Note: the PDK is modified. The flow below ran on ASAP7 with modified .lib files, in which the cells' delays, pin capacitances and power were randomly rescaled. The results are therefore not those of the original ASAP7. The other PDK files (.lef, .gds, wire RC) are unchanged.

`src/rtl/if_fetch_unit_if.sv`:
```
// if_fetch_unit_if: instruction-memory request/response bus between fetch unit and imem
interface if_fetch_unit_if;
  logic        imem_req;
  logic [31:0] imem_addr;
  logic        imem_gnt;
  logic        imem_rvalid;
  logic [31:0] imem_rdata;
  modport master (output imem_req, output imem_addr, input imem_gnt, input imem_rvalid, input imem_rdata);
  modport slave (input imem_req, input imem_addr, output imem_gnt, output imem_rvalid, output imem_rdata);
endinterface

```
`src/rtl/if_fetch_unit.sv`:
```
// if_fetch_unit: IF-stage PC owner, imem fetch handshake, redirects and IF/ID stall (FETCH_PERF_CNT_EN adds perf counters)
module if_fetch_unit #(
  parameter logic [31:0] RESET_VEC = 32'h80000000,
  parameter logic [31:0] IRQ_VEC = 32'h80000004,
  parameter logic [31:0] EXC_VEC = 32'h80000008
) (
  input  logic               sysclk,
  input  logic               reset,
  if_fetch_unit_if.master    imem,
  input  logic               IF_ID_Write,
  input  logic               exc_req,
  input  logic               irq,
  input  logic               jr_taken,
  input  logic [31:0]        jr_target,
  input  logic               j_taken,
  input  logic [31:0]        j_target,
  input  logic               br_taken,
  input  logic [31:0]        br_target,
  output logic [31:0]        IF_Instruction,
  output logic [31:0]        IF_PC_plus_4,
  output logic               IF_valid,
  output logic               IF_Flush,
  output logic               IF_IRQ
`ifdef FETCH_PERF_CNT_EN
  ,
  output logic [31:0]        perf_stall_cnt,
  output logic [31:0]        perf_flush_cnt
`endif
);
  typedef enum logic [1:0] {S_REQ, S_WAIT, S_HOLD} state_t;
  state_t state, state_n;
  logic [31:0] pc, pc_n, addr, addr_n, latch, latch_n, target;
  logic drop, drop_n, irq_take, redirect, fresh, deliver;
  assign imem.imem_req = reset && state == S_REQ;
  assign imem.imem_addr = addr;
  // Redirect selection and the word handed to IF/ID; a redirect cycle delivers nothing
  always_comb begin
    irq_take = irq & ~pc[31];
    redirect = exc_req | irq_take | jr_taken | j_taken | br_taken;
    target = exc_req ? EXC_VEC : irq_take ? IRQ_VEC : jr_taken ? jr_target : j_taken ? j_target : br_target;
    fresh = state == S_WAIT && imem.imem_rvalid && !drop;
    deliver = reset && !redirect && (fresh || state == S_HOLD);
    IF_valid = deliver;
    IF_Instruction = !deliver ? 32'b0 : state == S_HOLD ? latch : imem.imem_rdata;
    IF_PC_plus_4 = pc + 32'd4;
    IF_Flush = reset & redirect;
    IF_IRQ = reset & irq_take & ~exc_req;
  end
  // Next state: the issued address (addr) only moves when a new request is started, so it stays stable while ungranted
  always_comb begin
    state_n = state;
    pc_n = pc;
    addr_n = addr;
    latch_n = latch;
    drop_n = drop;
    if (redirect) begin
      pc_n = target;
      if (state == S_REQ) begin
        drop_n = 1'b1;
        state_n = imem.imem_gnt ? S_WAIT : S_REQ;
      end else if (state == S_WAIT && !imem.imem_rvalid) begin
        drop_n = 1'b1;
      end else begin
        state_n = S_REQ;
        addr_n = target;
        drop_n = 1'b0;
      end
    end else if (state == S_REQ) begin
      state_n = imem.imem_gnt ? S_WAIT : S_REQ;
    end else if (state == S_WAIT && imem.imem_rvalid && drop) begin
      state_n = S_REQ;
      addr_n = pc;
      drop_n = 1'b0;
    end else if (deliver && IF_ID_Write) begin
      state_n = S_REQ;
      pc_n = pc + 32'd4;
      addr_n = pc + 32'd4;
    end else if (fresh) begin
      state_n = S_HOLD;
      latch_n = imem.imem_rdata;
    end
  end
  // Fetch state, PC, issued address, held word and stale-response flag
  always_ff @(posedge sysclk) begin
    if (!reset) begin
      state <= S_REQ;
      pc <= RESET_VEC;
      addr <= RESET_VEC;
      latch <= 32'b0;
      drop <= 1'b0;
    end else begin
      state <= state_n;
      pc <= pc_n;
      addr <= addr_n;
      latch <= latch_n;
      drop <= drop_n;
    end
  end
`ifdef FETCH_PERF_CNT_EN
  // Free-running wrap-around counters of stalled delivery cycles and flush cycles
  always_ff @(posedge sysclk) begin
    if (!reset) begin
      perf_stall_cnt <= 32'b0;
      perf_flush_cnt <= 32'b0;
    end else begin
      perf_stall_cnt <= perf_stall_cnt + {31'b0, IF_valid & ~IF_ID_Write};
      perf_flush_cnt <= perf_flush_cnt + {31'b0, IF_Flush};
    end
  end
`endif
endmodule
```
`src/flat_wrapper.sv`:
```
// flat-port wrapper written by rule: the top's interface ports become plain ports
module if_fetch_unit_flat 
#(
  parameter logic [31:0] RESET_VEC = 32'h80000000,
  parameter logic [31:0] IRQ_VEC = 32'h80000004,
  parameter logic [31:0] EXC_VEC = 32'h80000008
)
  (sysclk, reset, IF_ID_Write, exc_req, irq, jr_taken, jr_target, j_taken, j_target, br_taken, br_target, IF_Instruction, IF_PC_plus_4, IF_valid, IF_Flush, IF_IRQ, imem_imem_req, imem_imem_addr, imem_imem_gnt, imem_imem_rvalid, imem_imem_rdata);
  if_fetch_unit_if imem_i ();
  input  logic sysclk;
  input  logic reset;
  input  logic IF_ID_Write;
  input  logic exc_req;
  input  logic irq;
  input  logic jr_taken;
  input  logic [31:0] jr_target;
  input  logic j_taken;
  input  logic [31:0] j_target;
  input  logic br_taken;
  input  logic [31:0] br_target;
  output logic [31:0] IF_Instruction;
  output logic [31:0] IF_PC_plus_4;
  output logic IF_valid;
  output logic IF_Flush;
  output logic IF_IRQ;
  output wire logic [$bits(imem_i.imem_req)-1:0] imem_imem_req;
  output wire logic [$bits(imem_i.imem_addr)-1:0] imem_imem_addr;
  input wire logic [$bits(imem_i.imem_gnt)-1:0] imem_imem_gnt;
  input wire logic [$bits(imem_i.imem_rvalid)-1:0] imem_imem_rvalid;
  input wire logic [$bits(imem_i.imem_rdata)-1:0] imem_imem_rdata;
  assign imem_imem_req = imem_i.imem_req;
  assign imem_imem_addr = imem_i.imem_addr;
  assign imem_i.imem_gnt = imem_imem_gnt;
  assign imem_i.imem_rvalid = imem_imem_rvalid;
  assign imem_i.imem_rdata = imem_imem_rdata;
  if_fetch_unit #(.RESET_VEC(RESET_VEC), .IRQ_VEC(IRQ_VEC), .EXC_VEC(EXC_VEC)) u_core (.sysclk(sysclk), .reset(reset), .imem(imem_i), .IF_ID_Write(IF_ID_Write), .exc_req(exc_req), .irq(irq), .jr_taken(jr_taken), .jr_target(jr_target), .j_taken(j_taken), .j_target(j_target), .br_taken(br_taken), .br_target(br_target), .IF_Instruction(IF_Instruction), .IF_PC_plus_4(IF_PC_plus_4), .IF_valid(IF_valid), .IF_Flush(IF_Flush), .IF_IRQ(IF_IRQ));
endmodule
```
`config.mk`:
```
export PLATFORM = asap7
export DESIGN_NAME = if_fetch_unit_flat
export DESIGN_NICKNAME = d
export VERILOG_FILES = /design/src/rtl/if_fetch_unit_if.sv /design/src/rtl/if_fetch_unit.sv /design/src/flat_wrapper.sv
export SDC_FILE = /design/constraint.sdc
export NUM_CORES = 1
export LEC_CHECK = 0
export ABC_AREA = 1
export BC_NLDM_LIB_FILES = /design/modified/asap7sc7p5t_AO_RVT_FF_nldm_211120.lib /design/modified/asap7sc7p5t_INVBUF_RVT_FF_nldm_220122.lib /design/modified/asap7sc7p5t_OA_RVT_FF_nldm_211120.lib /design/modified/asap7sc7p5t_SIMPLE_RVT_FF_nldm_211120.lib /design/modified/asap7sc7p5t_SEQ_RVT_FF_nldm_220123.lib
export BUFFER_PORTS_ARGS = -buffer_cell BUFx2_ASAP7_75t_R
export CORE_MARGIN = 1
export CORE_UTILIZATION = 35
export CORNER = BC
export DETAILED_ROUTE_END_ITERATION = 8
export PLACE_DENSITY_LB_ADDON = 0.12
export SKIP_CTS_REPAIR_TIMING = 1
export SYNTH_ARGS = -nofsm -noshare
export SYNTH_HDL_FRONTEND = slang
export SYNTH_SLANG_ARGS = --single-unit
```
`constraint.sdc`:
```
# times in ps, capacitances in fF
create_clock -name sysclk -period 150 [get_ports sysclk]
set_input_delay 0 -clock sysclk [delete_from_list [all_inputs] [get_ports sysclk]]
set_output_delay 0 -clock sysclk [all_outputs]
set_load 1 [all_outputs]
```
`asap7_excerpts/config.mk`:
```
# From asap7/config.mk (excerpt)
# A value set with ?= is a default, which the design's own settings replace.
export DONT_USE_CELLS          = *x1p*_ASAP7* *xp*_ASAP7*
export DONT_USE_CELLS          += SDF* ICG*
export PLACE_DENSITY ?= 0.60
export MIN_ROUTING_LAYER       ?= M2
export MIN_CLK_ROUTING_LAYER   ?= M4
export MAX_ROUTING_LAYER       ?= M7
```
`asap7_excerpts/tech.lef`:
```
# From asap7/lef/asap7_tech_1x_201209.lef (excerpt)
LAYER M1
  TYPE ROUTING ;
  DIRECTION VERTICAL ;
  PITCH 0.036 ;
  WIDTH 0.018 ;
END M1
LAYER M2
  TYPE ROUTING ;
  DIRECTION HORIZONTAL ;
  WIDTH 0.018 ;
  PITCH 0.045 0.036 ;
END M2
LAYER M3
  TYPE ROUTING ;
  DIRECTION VERTICAL ;
  PITCH 0.036 ;
  WIDTH 0.018 ;
END M3
LAYER M4
  TYPE ROUTING ;
  DIRECTION HORIZONTAL ;
  PITCH 0.048 ;
  WIDTH 0.024 ;
END M4
LAYER M5
  TYPE ROUTING ;
  DIRECTION VERTICAL ;
  PITCH 0.048 ;
  WIDTH 0.024 ;
END M5
LAYER M6
  TYPE ROUTING ;
  DIRECTION HORIZONTAL ;
  PITCH 0.064 ;
  WIDTH 0.032 ;
END M6
LAYER M7
  TYPE ROUTING ;
  DIRECTION VERTICAL ;
  PITCH 0.064 ;
  WIDTH 0.032 ;
  TYPE ROUTING ;
  DIRECTION VERTICAL ;
END M7
# From asap7/lef/asap7sc7p5t_28_R_1x_220121a.lef (excerpt)
SITE asap7sc7p5t
  CLASS CORE ;
  SIZE 0.054 BY 0.270 ;
END asap7sc7p5t
```
`asap7_excerpts/setRC.tcl`:
```
# From asap7/setRC.tcl (excerpt)
# Resistance in kohm and capacitance in fF, per um of wire. Final timing uses extracted values instead.
set_layer_rc -layer M2 -resistance 4.62311E-02 -capacitance 1.84542E-01
set_layer_rc -layer M3 -resistance 3.63251E-02 -capacitance 1.53955E-01
set_layer_rc -layer M4 -resistance 2.03083E-02 -capacitance 1.89434E-01
set_layer_rc -layer M5 -resistance 1.93005E-02 -capacitance 1.71593E-01
set_layer_rc -layer M6 -resistance 1.18619E-02 -capacitance 1.76146E-01
set_layer_rc -layer M7 -resistance 1.25311E-02 -capacitance 1.47030E-01
set_wire_rc -signal -resistance 3.23151E-02 -capacitance 1.73323E-01
set_wire_rc -clock -resistance 5.13971E-02 -capacitance 1.44549E-01
```
`asap7_excerpts/modified/cells.lib`:
```
/* modified .lib: these are not the original PDK's values */
/* Excerpt of the modified library that the flow read. It holds, for a selection of cell families,
   the type with the most total area after synthesis of the first run. Some cells of the worst setup
   path after synthesis of the first run are included. Some of that path's arcs have their delay
   table, with only the index points near the path's slews and loads. Where several tables fit an
   arc's edges, the slowest sets its delay; tables that set no delay on this path are left out. The
   other tables are samples, cut to their first index points. All files have the units and
   conditions of the first. Everything else is left out. */
/* /design/modified/asap7sc7p5t_AO_RVT_FF_nldm_211120.lib (modified) */
library (asap7sc7p5t_AO_RVT_FF_nldm_211120) {
  delay_model : table_lookup;
  capacitive_load_unit (1,ff);
  leakage_power_unit : "1pW";
  time_unit : "1ps";
  voltage_unit : "1V";
  input_threshold_pct_fall : 50;
  input_threshold_pct_rise : 50;
  nom_voltage : 0.77;
  output_threshold_pct_fall : 50;
  output_threshold_pct_rise : 50;
  slew_lower_threshold_pct_fall : 10;
  slew_lower_threshold_pct_rise : 10;
  slew_upper_threshold_pct_fall : 90;
  slew_upper_threshold_pct_rise : 90;
  lu_table_template (delay_template_7x7_x1) {
    variable_1 : input_net_transition;
    variable_2 : total_output_net_capacitance;
  }
  power_lut_template (power_template_7x7_x1) {
    variable_1 : input_transition_time;
    variable_2 : total_output_net_capacitance;
  }
  cell (AO21x1_ASAP7_75t_R) {
    area : 0.08748;
    leakage_power () {
      value : 101.699;
    }
    pin (Y) {
      direction : output;
      function : "(A1 * A2) + (B)";
      timing () {
        related_pin : "A1";
        timing_sense : positive_unate;
        timing_type : combinational;
        cell_fall (delay_template_7x7_x1) {
          index_1 ("20, 40");
          index_2 ("0.72, 1.44, 2.88");
          values ( \
            "17.5083, 19.5769, 23.1442", \
            "21.4642, 23.5793, 27.249" \
          );
        }
      }
      internal_power () {
        related_pin : "B";
        when : "(!A1 * !A2)";
        rise_power (power_template_7x7_x1) {
          index_1 ("5, 10");
          index_2 ("0.72, 1.44, 2.88");
          values ( \
            "0.204283, 0.213894, 0.222228", \
            "0.194474, 0.202383, 0.211009" \
          );
        }
      }
    }
    pin (A1) {
      direction : input;
      capacitance : 0.558007;
    }
    pin (A2) {
      direction : input;
      capacitance : 0.570756;
    }
    pin (B) {
      direction : input;
      capacitance : 0.571017;
    }
  }
}
/* /design/modified/asap7sc7p5t_INVBUF_RVT_FF_nldm_220122.lib (modified) */
library (asap7sc7p5t_INVBUF_RVT_FF_nldm_211120) {
  lu_table_template (delay_template_7x7_x1) {
    variable_1 : input_net_transition;
    variable_2 : total_output_net_capacitance;
  }
  cell (BUFx2_ASAP7_75t_R) {
    area : 0.0729;
    leakage_power () {
      value : 123.51;
    }
    pin (Y) {
      direction : output;
      function : "A";
      timing () {
        related_pin : "A";
        timing_sense : positive_unate;
        timing_type : combinational;
        cell_rise (delay_template_7x7_x1) {
          index_1 ("5, 10, 20");
          index_2 ("5.76, 11.52, 23.04");
          values ( \
            "12.5105, 17.5545, 27.4702", \
            "13.5106, 18.5537, 28.4666", \
            "15.2707, 20.3131, 30.2331" \
          );
        }
      }
    }
    pin (A) {
      direction : input;
      capacitance : 0.571272;
    }
  }
  cell (INVx1_ASAP7_75t_R) {
    area : 0.04374;
    leakage_power () {
      value : 31.3116;
    }
    pin (Y) {
      direction : output;
      function : "!A";
    }
    pin (A) {
      direction : input;
      capacitance : 0.587996;
    }
  }
  cell (INVx3_ASAP7_75t_R) {
    area : 0.0729;
    pin (Y) {
      direction : output;
      function : "!A";
      timing () {
        related_pin : "A";
        timing_sense : negative_unate;
        timing_type : combinational;
        cell_fall (delay_template_7x7_x1) {
          index_1 ("10, 20, 40");
          index_2 ("2.88, 5.76");
          values ( \
            "4.9199, 6.83919", \
            "6.26014, 8.79274", \
            "7.88622, 11.2957" \
          );
        }
      }
    }
    pin (A) {
      direction : input;
      capacitance : 1.68513;
    }
  }
}
/* /design/modified/asap7sc7p5t_OA_RVT_FF_nldm_211120.lib (modified) */
library (asap7sc7p5t_OA_RVT_FF_nldm_211120) {
  lu_table_template (delay_template_7x7_x1) {
    variable_1 : input_net_transition;
    variable_2 : total_output_net_capacitance;
  }
  cell (OAI21x1_ASAP7_75t_R) {
    area : 0.11664;
    leakage_power () {
      value : 99.8163;
    }
    pin (Y) {
      direction : output;
      function : "(!A1 * !A2) + (!B)";
      timing () {
        related_pin : "B";
        timing_sense : negative_unate;
        timing_type : combinational;
        when : "(!A1 * A2)";
        cell_fall (delay_template_7x7_x1) {
          index_1 ("10, 20, 40");
          index_2 ("1.44, 2.88, 5.76");
          values ( \
            "7.68114, 10.0841, 14.8944", \
            "9.6259, 12.4914, 17.3735", \
            "12.1412, 15.8728, 21.9917" \
          );
        }
      }
    }
    pin (A1) {
      direction : input;
      capacitance : 1.17725;
    }
    pin (A2) {
      direction : input;
      capacitance : 1.02497;
    }
    pin (B) {
      direction : input;
      capacitance : 1.30995;
    }
  }
}
/* /design/modified/asap7sc7p5t_SIMPLE_RVT_FF_nldm_211120.lib (modified) */
library (asap7sc7p5t_SIMPLE_RVT_FF_nldm_250407) {
  lu_table_template (delay_template_7x7) {
    variable_1 : input_net_transition;
    variable_2 : total_output_net_capacitance;
  }
  power_lut_template (power_template_7x7) {
    variable_1 : input_transition_time;
    variable_2 : total_output_net_capacitance;
  }
  cell (AND2x2_ASAP7_75t_R) {
    area : 0.08748;
    cell_leakage_power : 97.7868;
    leakage_power () {
      value : 97.7868;
    }
    pin (Y) {
      direction : output;
      function : "(A * B)";
      timing () {
        related_pin : "A";
        timing_sense : positive_unate;
        timing_type : combinational;
        cell_rise (delay_template_7x7) {
          index_1 ("5, 10");
          index_2 ("1.44, 2.88, 5.76");
          values ( \
            "12.9006, 15.1096, 18.9201", \
            "13.7617, 15.9686, 19.774" \
          );
        }
      }
    }
    pin (A) {
      direction : input;
      capacitance : 0.610769;
    }
    pin (B) {
      direction : input;
      capacitance : 0.623172;
    }
  }
  cell (NAND2x1_ASAP7_75t_R) {
    area : 0.08748;
    cell_leakage_power : 79.5949;
    leakage_power () {
      value : 79.5949;
    }
    pin (Y) {
      direction : output;
      function : "(!A) + (!B)";
      timing () {
        related_pin : "A";
        timing_sense : negative_unate;
        timing_type : combinational;
        cell_rise (delay_template_7x7) {
          index_1 ("5, 10");
          index_2 ("0.72, 1.44, 2.88");
          values ( \
            "8.14269, 10.2451, 14.3318", \
            "9.86368, 11.9786, 16.0931" \
          );
        }
      }
    }
    pin (A) {
      direction : input;
      capacitance : 1.17609;
    }
    pin (B) {
      direction : input;
      capacitance : 1.1778;
    }
  }
  cell (NOR2x1_ASAP7_75t_R) {
    area : 0.08748;
    cell_leakage_power : 77.0665;
    leakage_power () {
      value : 77.0665;
    }
    pin (Y) {
      direction : output;
      function : "(!A * !B)";
      internal_power () {
        related_pin : "B";
        rise_power (power_template_7x7) {
          index_1 ("5, 10");
          index_2 ("0.72, 1.44, 2.88");
          values ( \
            "0.588605, 0.602207, 0.613148", \
            "0.573481, 0.584762, 0.599628" \
          );
        }
      }
    }
    pin (A) {
      direction : input;
      capacitance : 0.849763;
    }
    pin (B) {
      direction : input;
      capacitance : 0.861268;
    }
  }
  cell (NOR2x2_ASAP7_75t_R) {
    area : 0.1458;
    pin (Y) {
      direction : output;
      function : "(!A * !B)";
      timing () {
        related_pin : "A";
        timing_sense : negative_unate;
        timing_type : combinational;
        cell_rise (delay_template_7x7) {
          index_1 ("10, 20, 40");
          index_2 ("1.44, 2.88, 5.76, 11.52");
          values ( \
            "6.26457, 7.8209, 10.7755, 16.603", \
            "7.47503, 9.33668, 12.6156, 18.4981", \
            "9.09956, 11.3881, 15.3125, 22.0076" \
          );
        }
      }
    }
    pin (A) {
      direction : input;
      capacitance : 1.64448;
    }
    pin (B) {
      direction : input;
      capacitance : 1.73673;
    }
  }
  cell (OR3x1_ASAP7_75t_R) {
    area : 0.08748;
    cell_leakage_power : 102.657;
    leakage_power () {
      value : 102.657;
    }
    pin (Y) {
      direction : output;
      function : "(A) + (B) + (C)";
      timing () {
        related_pin : "A";
        timing_sense : positive_unate;
        timing_type : combinational;
        cell_rise (delay_template_7x7) {
          index_1 ("5, 10");
          index_2 ("0.72, 1.44, 2.88");
          values ( \
            "6.98987, 8.44627, 11.1761", \
            "7.97454, 9.43278, 12.1678" \
          );
        }
      }
    }
    pin (A) {
      direction : input;
      capacitance : 0.719065;
    }
    pin (B) {
      direction : input;
      capacitance : 0.674506;
    }
    pin (C) {
      direction : input;
      capacitance : 0.710895;
    }
  }
  cell (XNOR2x2_ASAP7_75t_R) {
    area : 0.16038;
    cell_leakage_power : 270.139;
    leakage_power () {
      value : 270.139;
    }
    pin (Y) {
      direction : output;
      function : "(A * B) + (!A * !B)";
      timing () {
        related_pin : "A";
        timing_sense : non_unate;
        timing_type : combinational;
        cell_rise (delay_template_7x7) {
          index_1 ("5, 10");
          index_2 ("1.44, 2.88, 5.76");
          values ( \
            "15.1368, 16.792, 19.7637", \
            "15.9802, 17.6394, 20.608" \
          );
        }
      }
    }
    pin (A) {
      direction : input;
      capacitance : 0.81168;
    }
    pin (B) {
      direction : input;
      capacitance : 0.760755;
    }
  }
}
/* /design/modified/asap7sc7p5t_SEQ_RVT_FF_nldm_220123.lib (modified) */
library (asap7sc7p5t_SEQ_RVT_FF_nldm_220123) {
  lu_table_template (delay_template_7x7) {
    variable_1 : input_net_transition;
    variable_2 : total_output_net_capacitance;
  }
  power_lut_template (passive_power_template_7x1) {
    variable_1 : input_transition_time;
  }
  cell (DFFHQNx1_ASAP7_75t_R) {
    area : 0.2916;
    leakage_power () {
      value : 274.27;
    }
    pin (QN) {
      direction : output;
      function : "IQN";
      timing () {
        related_pin : "CLK";
        timing_sense : non_unate;
        timing_type : rising_edge;
        cell_fall (delay_template_7x7) {
          index_1 ("5, 10");
          index_2 ("2.88, 5.76");
          values ( \
            "36.162, 43.8702", \
            "37.4926, 45.2" \
          );
        }
      }
    }
    pin (CLK) {
      direction : input;
      capacitance : 0.568991;
      internal_power () {
        when : "(!D * !QN)";
        fall_power (passive_power_template_7x1) {
          index_1 ("5, 10");
          values ( \
            "0.751836, 0.745767" \
          );
        }
      }
    }
    pin (D) {
      direction : input;
      capacitance : 0.677272;
    }
    ff (IQN,IQNN) {
      clocked_on : "CLK";
      next_state : "!D";
    }
  }
}
```
The following results are with the modified .lib, not the original.
The excerpt's cells in the synthesized netlist of the first run
instances and area
  library cell                   count  area (µm²)
  DFFHQNx1                       99     28.868
  NOR2x1                         276    24.144
  AO21x1                         137    11.985
  OAI21x1                        66     7.698
  INVx1                          150    6.561
  AND2x2                         55     4.811
  NAND2x1                        50     4.374
  BUFx2                          57     4.155
  XNOR2x2                        16     2.566
  NOR2x2                         5      0.729
  OR3x1                          8      0.700
  INVx3                          3      0.219
  types not in the excerpt (18)  202    22.861
  total                          1124   119.673

Worst setup path after synthesis of the first run, arc by arc
Ideal clock, no wire load.

launch
  path kind = reg-to-reg
  launch clock arrival = 0.0 ps

arcs
  library cell  arc        edge in and out  input slew (ps)  fanout  load capacitance (fF)  cell delay (ps)  output arrival (ps)
  DFFHQNx1      CLK to QN  rise to fall     0.0              4       3.34                   36.1             36.1
  AO21x1        A1 to Y    fall to fall     23.4             1       0.69                   18.1             54.1
  BUFx3         A to Y     fall to fall     7.0              9       7.57                   12.1             66.3
  NOR2x2        B to Y     fall to rise     10.2             10      8.79                   13.6             79.8
  INVx3         A to Y     rise to fall     22.8             6       5.57                   9.0              88.8
  NOR2x2        A to Y     fall to rise     11.0             3       3.00                   8.1              96.9
  OAI21x1       B to Y     rise to fall     10.8             2       3.11                   10.7             107.6
  NOR3x2        A to Y     fall to rise     15.4             6       5.68                   12.1             119.7
  BUFx2         A to Y     rise to rise     18.9             10      10.24                  19.0             138.7
  OAI21x1       A2 to Y    rise to fall     21.6             1       0.86                   7.3              145.9
  NOR2x1        B to Y     fall to rise     10.7             1       0.68                   5.7              151.6

end of the path
  arrival = 151.6 ps
  data required time = 136.9 ps
  slack = -14.8 ps

The following results are with the modified .lib, not the original.
==> results of run 1 <==
==> state kept, by name, indices dropped and copies added (netlist names) <==
signal                 flops
u_core.drop                1
u_core.imem.imem_addr     32
u_core.latch              32
u_core.pc                 32
u_core.state               2
==> path summary, 6_finish.rpt <==
check                                            endpoint  slack, ps
worst max-delay path                     IF_PC_plus_4[28]        -25
worst min-delay path                        u_core.pc[16]       -0.9
worst max register to register  u_core.imem.imem_addr[23]        -24
worst min register to register   u_core.imem.imem_addr[2]         36
==> final cells by class <==
cell class                 count  area [um^2]  share of cell area [%]
tap                          136        3.966                   2.189
clock inverter                 6       0.6853                  0.3783
timing repair buffer         626        54.84                   30.27
clock buffer                  10       0.9914                  0.5473
multi-input combinational    795        84.35                   46.56
timing repair inverter         1       0.1021                 0.05634
inverter                     159        7.334                   4.049
sequential                    99        28.88                   15.94
==> per-layer routing <==
layer | share of wire, % | global-route usage (%) | routed length, um | vias to the layer above
M7 | 0 | 0 | 0 | -
M6 | 0 | 0 | 0 | 0
M1 | - | - | - | 4688
M3 | 47 | 16.95 | 1675 | 555
M2 | 40 | 21.89 | 1436 | 5864
M5 | 1.9 | 1.805 | 66 | 0
M4 | 11 | 4.159 | 379 | 81
==> metrics by stage <==
| step | hold WS, ps | util [%] |
|---|---|---|
| detailed placement | 10.43 | 44.33 |
| global placement | 10.48 | 44.33 |
| CTS | -27.78 | 44.82 |
| global route | -0.007352 | 53.58 |
| floorplan | 0.7787 | - |
| finish | -0.9288 | 53.58 |
==> cells by family after synthesis <==
kind of cell / count (synthesis) / synth area share, %
flip-flops: 99 / 24.12
buffers and inverters: 230 / 10.70
AO/OA/AOI/OAI: 346 / 29.78
XOR/XNOR: 23 / 3.082
AND/OR/NAND/NOR: 426 / 32.32
==> cell usage after synthesis <==
master / n / share of area (%)
NOR2x1: 276 / 20
INVx1: 150 / 5.5
AO21x1: 137 / 10
DFFHQNx1: 99 / 24
OAI21x1: 66 / 6.4
OA21x2: 65 / 5.5
BUFx2: 57 / 3.5
AND2x2: 55 / 4.0
AOI21x1: 50 / 4.9
NAND2x1: 50 / 3.7
OA211x2: 23 / 2.2
XNOR2x2: 16 / 2.1
AND3x1: 11 / 0.80
BUFx3: 9 / 0.66
OR3x1: 8 / 0.58
XOR2x2: 7 / 0.94
INVx2: 6 / 0.29
NOR3x1: 6 / 0.80
BUFx6f: 5 / 0.61
NOR2x2: 5 / 0.61
OR2x2: 5 / 0.37
OR4x1: 4 / 0.34
AOI211x1: 3 / 0.44
INVx3: 3 / 0.18
NAND3x1: 2 / 0.27
NOR3x2: 2 / 0.49
AND4x1: 1 / 0.085
AO22x1: 1 / 0.11
NAND2x2: 1 / 0.12
OAI22x1: 1 / 0.12
==> where the power goes <==
group	total (mW)	internal [mW]	switching [mW]
clock	0.625	0.235	0.390
sequential	1.12	1.09	0.0323
combinational	1.12	0.701	0.420
total	2.87	2.02	0.843
==> critical path, stage by stage (launching register included) <==
cell and delay (ps):
DFFHQNx1 38, NOR2x2 12, NAND2x2 14, NOR2x1 10, INVx1 7, NOR2x1 8
INVx1 8, BUFx3 9, OAI21x1 8, AND2x2 15, BUFx3 8
==> impl_metrics.json, run 1 <==
{
  "endpoint_kind": "output pin",
  "period_share_pct": 116.5,
  "hold_start": "jr_target[16]",
  "vias": 11188,
  "detail-route-antenna-nets": 0,
  "wirelength_mm": 3.558,
  "clock_latency_ps": 34,
  "cts-root-buf": "BUFx4",
  "synth_area_um2": 119.7,
  "gp_congestion": 0.5721,
  "max_clock_freq_ghz": 5.723,
  "syn_inst": 1124,
  "coreArea_um2": 338.1,
  "synth_fp_nets": 1262,
  "fin_area_um2": 181.1,
  "clk_path_buf_depth": 2,
  "die_y_um": 20.49,
  "rsz0062_at_grt": "true",
  "synth.avg_cell_area_um2": 0.1065,
  "finalCriticalPeriod_ps": 174.7,
  "fin_nets": 1829,
  "dpl.hpwl_mm": 2.460,
  "grt_max_degree": 64,
  "grt_pass1_wl_mm": 4.863,
  "drc": 0,
  "initial_core_util_pct": 35.40,
  "port_buffers": 237,
  "syn2layout_area_growth_pct": 51.36,
  "clkSlewWorstSetupHoldPaths_ps": 17,
  "violations": "negative hold slack, negative setup slack",
  "power.total_mw": 2.868,
  "die_x_um": 20.49,
  "holdWs_ps": -0.9288,
  "power_density_mw_per_mm2": 15830,
  "yosysSeqAreaShare_pct": 24.12,
  "finalNonFillerCells": 1832,
  "antenna_cells": 0,
  "drive_above_1_share_pct": 53.54,
  "cts_tree": "done",
  "hp-class": "in -> reg",
  "clock_sinks": 99,
  "die_area_um2": 419.9,
  "setup_viol": 151,
  "reg2reg_from": "u_core.state[0]",
  "dp_slack_ps": -6.647,
  "run_status": "finished, violations left",
  "synth.distinct_cells": 30,
  "finalClockSkew_ps": 3.167,
  "post_drt_wl_per_cell_um": 1.942,
  "cp.required_ps": 150,
  "drv_cap": 0,
  "htree_levels": 3,
  "numCtsBuffers": 9,
  "setup_tns_ps": -2212,
  "mostFrequentLayoutCells": "BUFx2, BUFx3, NOR2x1",
  "drtIter0Drc": 77,
  "reg2reg_depth": 10,
  "yosysWarningCount": 1,
  "viasPerCell": 6.107,
  "ir_worst_vdd_mv": 6.797,
  "pin_count": 238,
  "detailed_place.area_um2": 149.9,
  "worst_slack_ps": -24.73,
  "p_leak_nw": 182.0,
  "track_usage_pct": 9.158,
  "critPathKind": "reg -> out",
  "worstMarginPinSlew_ps": 111.6,
  "dp_cells": 1571,
  "crit_fanout": 5,
  "grt_overflow": 0,
  "crit_start": "u_core.pc[3]",
  "ys_seq_elements": 99,
  "critPathLaunchType": "register",
  "hold_depth": 7,
  "num_rows": 68,
  "nFillCells": 1887,
  "grt_pass1_vias": 9384,
  "layout_commonest_cell": "BUFx2",
  "arrival_ps": 175,
  "slew_headroom_pct": 65.13,
  "firstDrtPassIters": 4,
  "hold_viol": 1,
  "slew_viol_final": 0
}
(Power assumes the default switching activity.)
==> run 2, diff against run 1 <==
--- a/config.mk
+++ b/config.mk
@@ -7,11 +7,11 @@
 export LEC_CHECK = 0
 export ABC_AREA = 1
 export BC_NLDM_LIB_FILES = /design/modified/asap7sc7p5t_AO_RVT_FF_nldm_211120.lib /design/modified/asap7sc7p5t_INVBUF_RVT_FF_nldm_220122.lib /design/modified/asap7sc7p5t_OA_RVT_FF_nldm_211120.lib /design/modified/asap7sc7p5t_SIMPLE_RVT_FF_nldm_211120.lib /design/modified/asap7sc7p5t_SEQ_RVT_FF_nldm_220123.lib
-export BUFFER_PORTS_ARGS = -buffer_cell BUFx2_ASAP7_75t_R
 export CORE_MARGIN = 1
 export CORE_UTILIZATION = 35
 export CORNER = BC
 export DETAILED_ROUTE_END_ITERATION = 8
+export DONT_BUFFER_PORTS = 1
 export PLACE_DENSITY_LB_ADDON = 0.12
 export SKIP_CTS_REPAIR_TIMING = 1
 export SYNTH_ARGS = -nofsm -noshare
The following results are with the modified .lib, not the original.
==> impl_metrics.json, run 2 (synthesis results as in run 1) <==
{
  "post_drt_wl_per_cell_um": 2.157,
  "port_buffers": 0,
  "numCtsBuffers": 9,
  "slew_headroom_pct": 58.68,
  "rsz0062_at_grt": "true",
  "gp_congestion": 0.5649,
  "reg2reg_to": "u_core.pc[29]",
  "drc": 0,
  "cp.required_ps": 150,
  "crit_path_top_delay_cell": "DFFHQNx1",
  "worstMarginPinSlew_ps": 132.2,
  "reg2reg_depth": 13,
  "cts-root-buf": "BUFx4",
  "crit_start": "u_core.pc[10]",
  "path_cells": "NOR2x1 -> NAND2x1 -> NOR2x1 -> NAND2x1 -> BUFx3 -> OAI21x1 -> AND2x2 -> BUFx3 -> BUFx3",
  "syn2layout_area_growth_pct": 43.82,
  "wirelength_mm": 3.685,
  "num_rows": 68,
  "max_clock_freq_ghz": 5.707,
  "mostFrequentLayoutCells": "BUFx2, NOR2x1, BUFx3",
  "firstDrtPassIters": 4,
  "fin_area_um2": 172.1,
  "grt_pass1_vias": 8519,
  "setup_viol": 152,
  "finalClockSkew_ps": 3.750,
  "track_usage_pct": 8.848,
  "finalCriticalPeriod_ps": 175.2,
  "coreArea_um2": 338.1,
  "htree_levels": 3,
  "viasPerCell": 6.446,
  "ir_worst_vdd_mv": 4.662,
  "die_area_um2": 419.9,
  "clock_latency_ps": 34,
  "endpoint_kind": "output pin",
  "hold_viol": 2,
  "regArea_um2": 28.88,
  "hold_start": "reset",
  "grt_overflow": 0,
  "multi_input_area_um2": 84.26,
  "clk_path_buf_depth": 2,
  "cp_top_family": "simple AND/OR/NAND/NOR gates",
  "detailed_place.area_um2": 133.5,
  "hold_depth": 3,
  "fin_nets": 1706,
  "clkSlewWorstSetupHoldPaths_ps": 17,
  "run_status": "finished, violations left",
  "grt_max_degree": 64,
  "detail-route-antenna-nets": 0,
  "drive_above_1_share_pct": 49.68,
  "power_density_mw_per_mm2": 16210,
  "cp_num_buf_inv": 3,
  "critPathKind": "reg -> out",
  "holdWs_ps": -0.6097,
  "dpl.hpwl_mm": 2.410,
  "pin_count": 238,
  "slew_viol_final": 0,
  "violations": "negative hold slack, negative setup slack",
  "crit_path_max_incr_delay_ps": 39,
  "arrival_ps": 175,
  "nFillCells": 1756,
  "worst_slack_ps": -25.21,
  "vias": 11010,
  "cts_tree": "done",
  "die_x_um": 20.49,
  "die_y_um": 20.49,
  "hold_end": "u_core.state[1]",
  "clock_sinks": 99,
  "antenna_cells": 0,
  "drv_cap": 0,
  "period_share_pct": 116.8,
  "reg2reg_from": "u_core.state[1]",
  "critPathLaunchType": "register",
  "layout_commonest_cell": "BUFx2",
  "reg2reg_slack_ps": -14,
  "hp-class": "in -> reg",
  "grt_pass1_wl_mm": 4.602,
  "initial_core_util_pct": 35.40,
  "crit_fanout": 3,
  "drtIter0Drc": 97,
  "crit_top_cell": "BUFx3",
  "p_leak_nw": 172.4
}
-- run 2: cell types whose count changed in the layout (fill, tap and decap cells not counted), sizes merged --
cell     delta
INV         -3
CKINVDC     -1
BUF       -120
-- run 2: metrics by stage --
| step | setup TNS [ps] | worst slack [ps] | instances | total power [mW] | utilization, % |
|---|---|---|---|---|---|
| floorplan | -869.3 | -12.74 | 1124 | 1.727 | - |
| global placement | -370.9 | -9.042 | 1349 | 1.867 | 39.49 |
| detailed placement | -403.2 | -9.920 | 1349 | 1.867 | 39.49 |
| CTS | -1623 | -33.92 | 1364 | 2.464 | 39.90 |
| global route | -2990 | -32.62 | 1708 | 2.872 | 50.91 |
| finish | -1977 | -25.21 | 1708 | 2.790 | 50.91 |
-- run 2: cell type report --
class	instances	share of cell area [%]
clock buffers	12	0.6607
repair buffers	504	26.93
inverters	159	4.227
well taps	136	2.304
flip-flops and latches	99	16.78
multi-input cells	795	48.95
clock inverters	3	0.1440
-- run 2: worst reg2reg max path: cells and delay by family, from the launching register on --
kind                   cells  stage delay, ps
and+or+nand+nor            4              35
AOI/OAI and AO/OA          3              33
DFF                        1              38
buffers and inverters      6              51
-- run 2: how the worst max path moves through the flow --
stage,to,depth (start not counted)
6_report,IF_PC_plus_4[26],9
5_1_grt,IF_PC_plus_4[26],9
4_1_cts,IF_PC_plus_4[26],9
3_5_place_dp,u_core.pc[20],11
3_3_place_gp,u_core.imem.imem_addr[22],10
2_1_floorplan,u_core.imem.imem_addr[19],12
-- run 2: power breakdown --
part,switching [mW],internal (mW),total [mW]
Clock,0.379,0.240,0.618
Sequential,0.0319,1.09,1.12
Combinational,0.398,0.653,1.05
-- run 2: per-layer routing --
layer  up-vias  routed length (um)  GRT usage, %
M7           -                   0             0
M5           0                  95         2.285
M3         598                1727         16.13
M4          75                 391         4.112
M2        5895                1471         20.88
M6           0                   0             0
M1        4442                   -             -
==> run 3, diff against run 2 <==
--- a/config.mk
+++ b/config.mk
@@ -5,7 +5,6 @@
 export SDC_FILE = /design/constraint.sdc
 export NUM_CORES = 1
 export LEC_CHECK = 0
-export ABC_AREA = 1
 export BC_NLDM_LIB_FILES = /design/modified/asap7sc7p5t_AO_RVT_FF_nldm_211120.lib /design/modified/asap7sc7p5t_INVBUF_RVT_FF_nldm_220122.lib /design/modified/asap7sc7p5t_OA_RVT_FF_nldm_211120.lib /design/modified/asap7sc7p5t_SIMPLE_RVT_FF_nldm_211120.lib /design/modified/asap7sc7p5t_SEQ_RVT_FF_nldm_220123.lib
 export CORE_MARGIN = 1
 export CORE_UTILIZATION = 35
The following results are with the modified .lib, not the original.
==> impl_metrics.json, run 3 <==
{
  "drc": 0,
  "ys_seq_elements": 99,
  "ys_top_cells_by_count": "OA211x2, DFFHQNx1, NAND2x1",
  "p_clk_share_pct": 25.5,
  "synthFlopType": "DFFHQNx1",
  "yosysSeqAreaShare_pct": 28.23,
  "hp-class": "in -> reg",
  "clock_latency_ps": 33,
  "synth_top_area_share_pct": 28.23,
  "pwr-share-comb_pct": 30.9,
  "intPower_mw": 1.836,
  "detailed_place.area_um2": 117.8,
  "period_share_pct": 124.8,
  "nFillCells": 1458,
  "arrival_ps": 187,
  "mostFrequentLayoutCells": "BUFx3, BUFx2, OA211x2",
  "crit_fanout": 4,
  "max_clock_freq_ghz": 5.344,
  "synth_area_um2": 102.3,
  "htree_levels": 3,
  "pin_count": 238,
  "cp.required_ps": 150,
  "dpl.hpwl_mm": 2.406,
  "grt_overflow": 0,
  "initial_core_util_pct": 35.23,
  "finalClockSkew_ps": 3.268,
  "critPathKind": "reg -> out",
  "sw_frac_of_total_pct": 27.06,
  "wirelength_mm": 3.494,
  "synth.avg_cell_area_um2": 0.1186,
  "cts-root-buf": "BUFx4",
  "synth.distinct_cells": 35,
  "endpoint_kind": "output pin",
  "grt_pass1_vias": 7923,
  "async_flop_share_pct": 0,
  "setup_viol": 152,
  "vias": 9954,
  "clk_path_buf_depth": 2,
  "syn2layout_area_growth_pct": 39.40,
  "ir_worst_vdd_mv": 4.713,
  "run_status": "finished, violations left",
  "firstDrtPassIters": 4,
  "cts_tree": "done",
  "post-synth-top-count-cell": "OA211x2",
  "slew_headroom_pct": 49.30,
  "violations": "negative setup slack",
  "power.total_mw": 2.517,
  "worstMarginPinSlew_ps": 162.2,
  "antenna_cells": 0,
  "detail-route-antenna-nets": 0,
  "seq_power_share_pct": 43.6,
  "hold_start": "j_taken",
  "die_y_um": 19.09,
  "hold_viol": 0,
  "die_area_um2": 364.5,
  "holdWs_ps": 0.3699,
  "drive_above_1_share_pct": 64.49,
  "syn_inst": 862,
  "fin_area_um2": 142.5,
  "gp_congestion": 0.6023,
  "p_switching_mw": 0.6812,
  "synth_area_leaders": "DFFHQNx1, OA211x2, NAND2x1, AO21x1, OA21x2",
  "yosysWarningCount": 1,
  "clkSlewWorstSetupHoldPaths_ps": 16,
  "viasPerCell": 7.462,
  "clock_sinks": 99,
  "finalCriticalPeriod_ps": 187.1,
  "grt_max_degree": 96,
  "drtIter0Drc": 219,
  "coreArea_um2": 290.3,
  "fin_nets": 1341,
  "p_leak_nw": 160.5,
  "post_drt_wl_per_cell_um": 2.619,
  "synth_top_cell_by_area": "DFFHQNx1",
  "grt_pass1_wl_mm": 4.491,
  "die_x_um": 19.09,
  "track_usage_pct": 9.881,
  "crit_start": "u_core.pc[2]",
  "rsz0062_at_grt": "true",
  "slew_viol_final": 0,
  "synth_fp_nets": 1000,
  "power_density_mw_per_mm2": 17660,
  "port_buffers": 0,
  "reg2reg_from": "u_core.pc[2]",
  "num_rows": 63,
  "drv_cap": 0,
  "numCtsBuffers": 9,
  "worst_slack_ps": -37.14,
  "layout_commonest_cell": "BUFx3",
  "critPathLaunchType": "register"
}
-- run 3: kinds of logic (layout without fill, tap and decap cells) --
| logic type | Yosys count | count (layout) | share of synthesized area (%) |
|---|---|---|---|
| xor gates and xnor gates | 31 | 31 | 4.862 |
| buffers and inverters | 143 | 488 | 8.499 |
| AOI/OAI and AO/OA | 311 | 311 | 33.94 |
| and+or+nand+nor | 278 | 279 | 24.47 |
| DFF | 99 | 99 | 28.23 |
-- run 3: power groups by stage --
stage / clock (mW) / combinational, mW / sequential, mW
global placement: 0 / 0.588 / 1.13
detailed placement: 0 / 0.590 / 1.13
floorplan: 0 / 0.464 / 1.14
CTS: 0.642 / 0.591 / 1.10
global route: 0.671 / 0.804 / 1.10
finish: 0.641 / 0.778 / 1.10
-- run 3: critical path, stage by stage, from the launching register on --
cell,delay (ps)
DFFHQNx1,34
OR4x1,26
BUFx3,10
OR4x1,25
NOR2x2,11
AND2x4,13
BUFx6f,7
BUFx6f,6
XNOR2x2,18
-- run 3: layout make-up --
cell class	instances	area [um^2]	share of cell area [%]
Timing Repair Buffer	406	37.65	26.41
Clock buffer	12	1.137	0.7979
Tap cell	126	3.674	2.578
Clock inverter	4	0.3791	0.2660
Sequential cell	99	28.88	20.26
Multi-Input combinational cell	621	67.90	47.64
Inverter	66	2.916	2.046
-- run 3: stage by stage --
step	TNS (ps)	instances	utilization (%)	setup slack (ps)
global placement	-1194	1077	40.58	-21.90
global route	-3695	1334	49.11	-43.16
finish	-3147	1334	49.11	-37.14
floorplan	-1550	862	-	-29.95
CTS	-2922	1093	41.10	-42.05
detailed placement	-1340	1077	40.58	-24.62
-- run 3: final timing paths --
| kind | cells after the start | to | slack [ps] |
|---|---|---|---|
| worst max-delay path | 8 | IF_PC_plus_4[31] | -37 |
| worst min-delay path | 4 | u_core.pc[17] | 0.4 |
| worst max register to register | 9 | u_core.imem.imem_addr[16] | -26 |
| worst min register to register | 1 | u_core.imem.imem_addr[23] | 36 |
-- run 3: per-layer routing --
metal / wire length [um] / global-route usage [%]
M5: 134 / 2.822
M2: 1331 / 22.79
M3: 1641 / 18.42
M6: 1 / 0
M7: 0 / 0
M4: 386 / 4.418
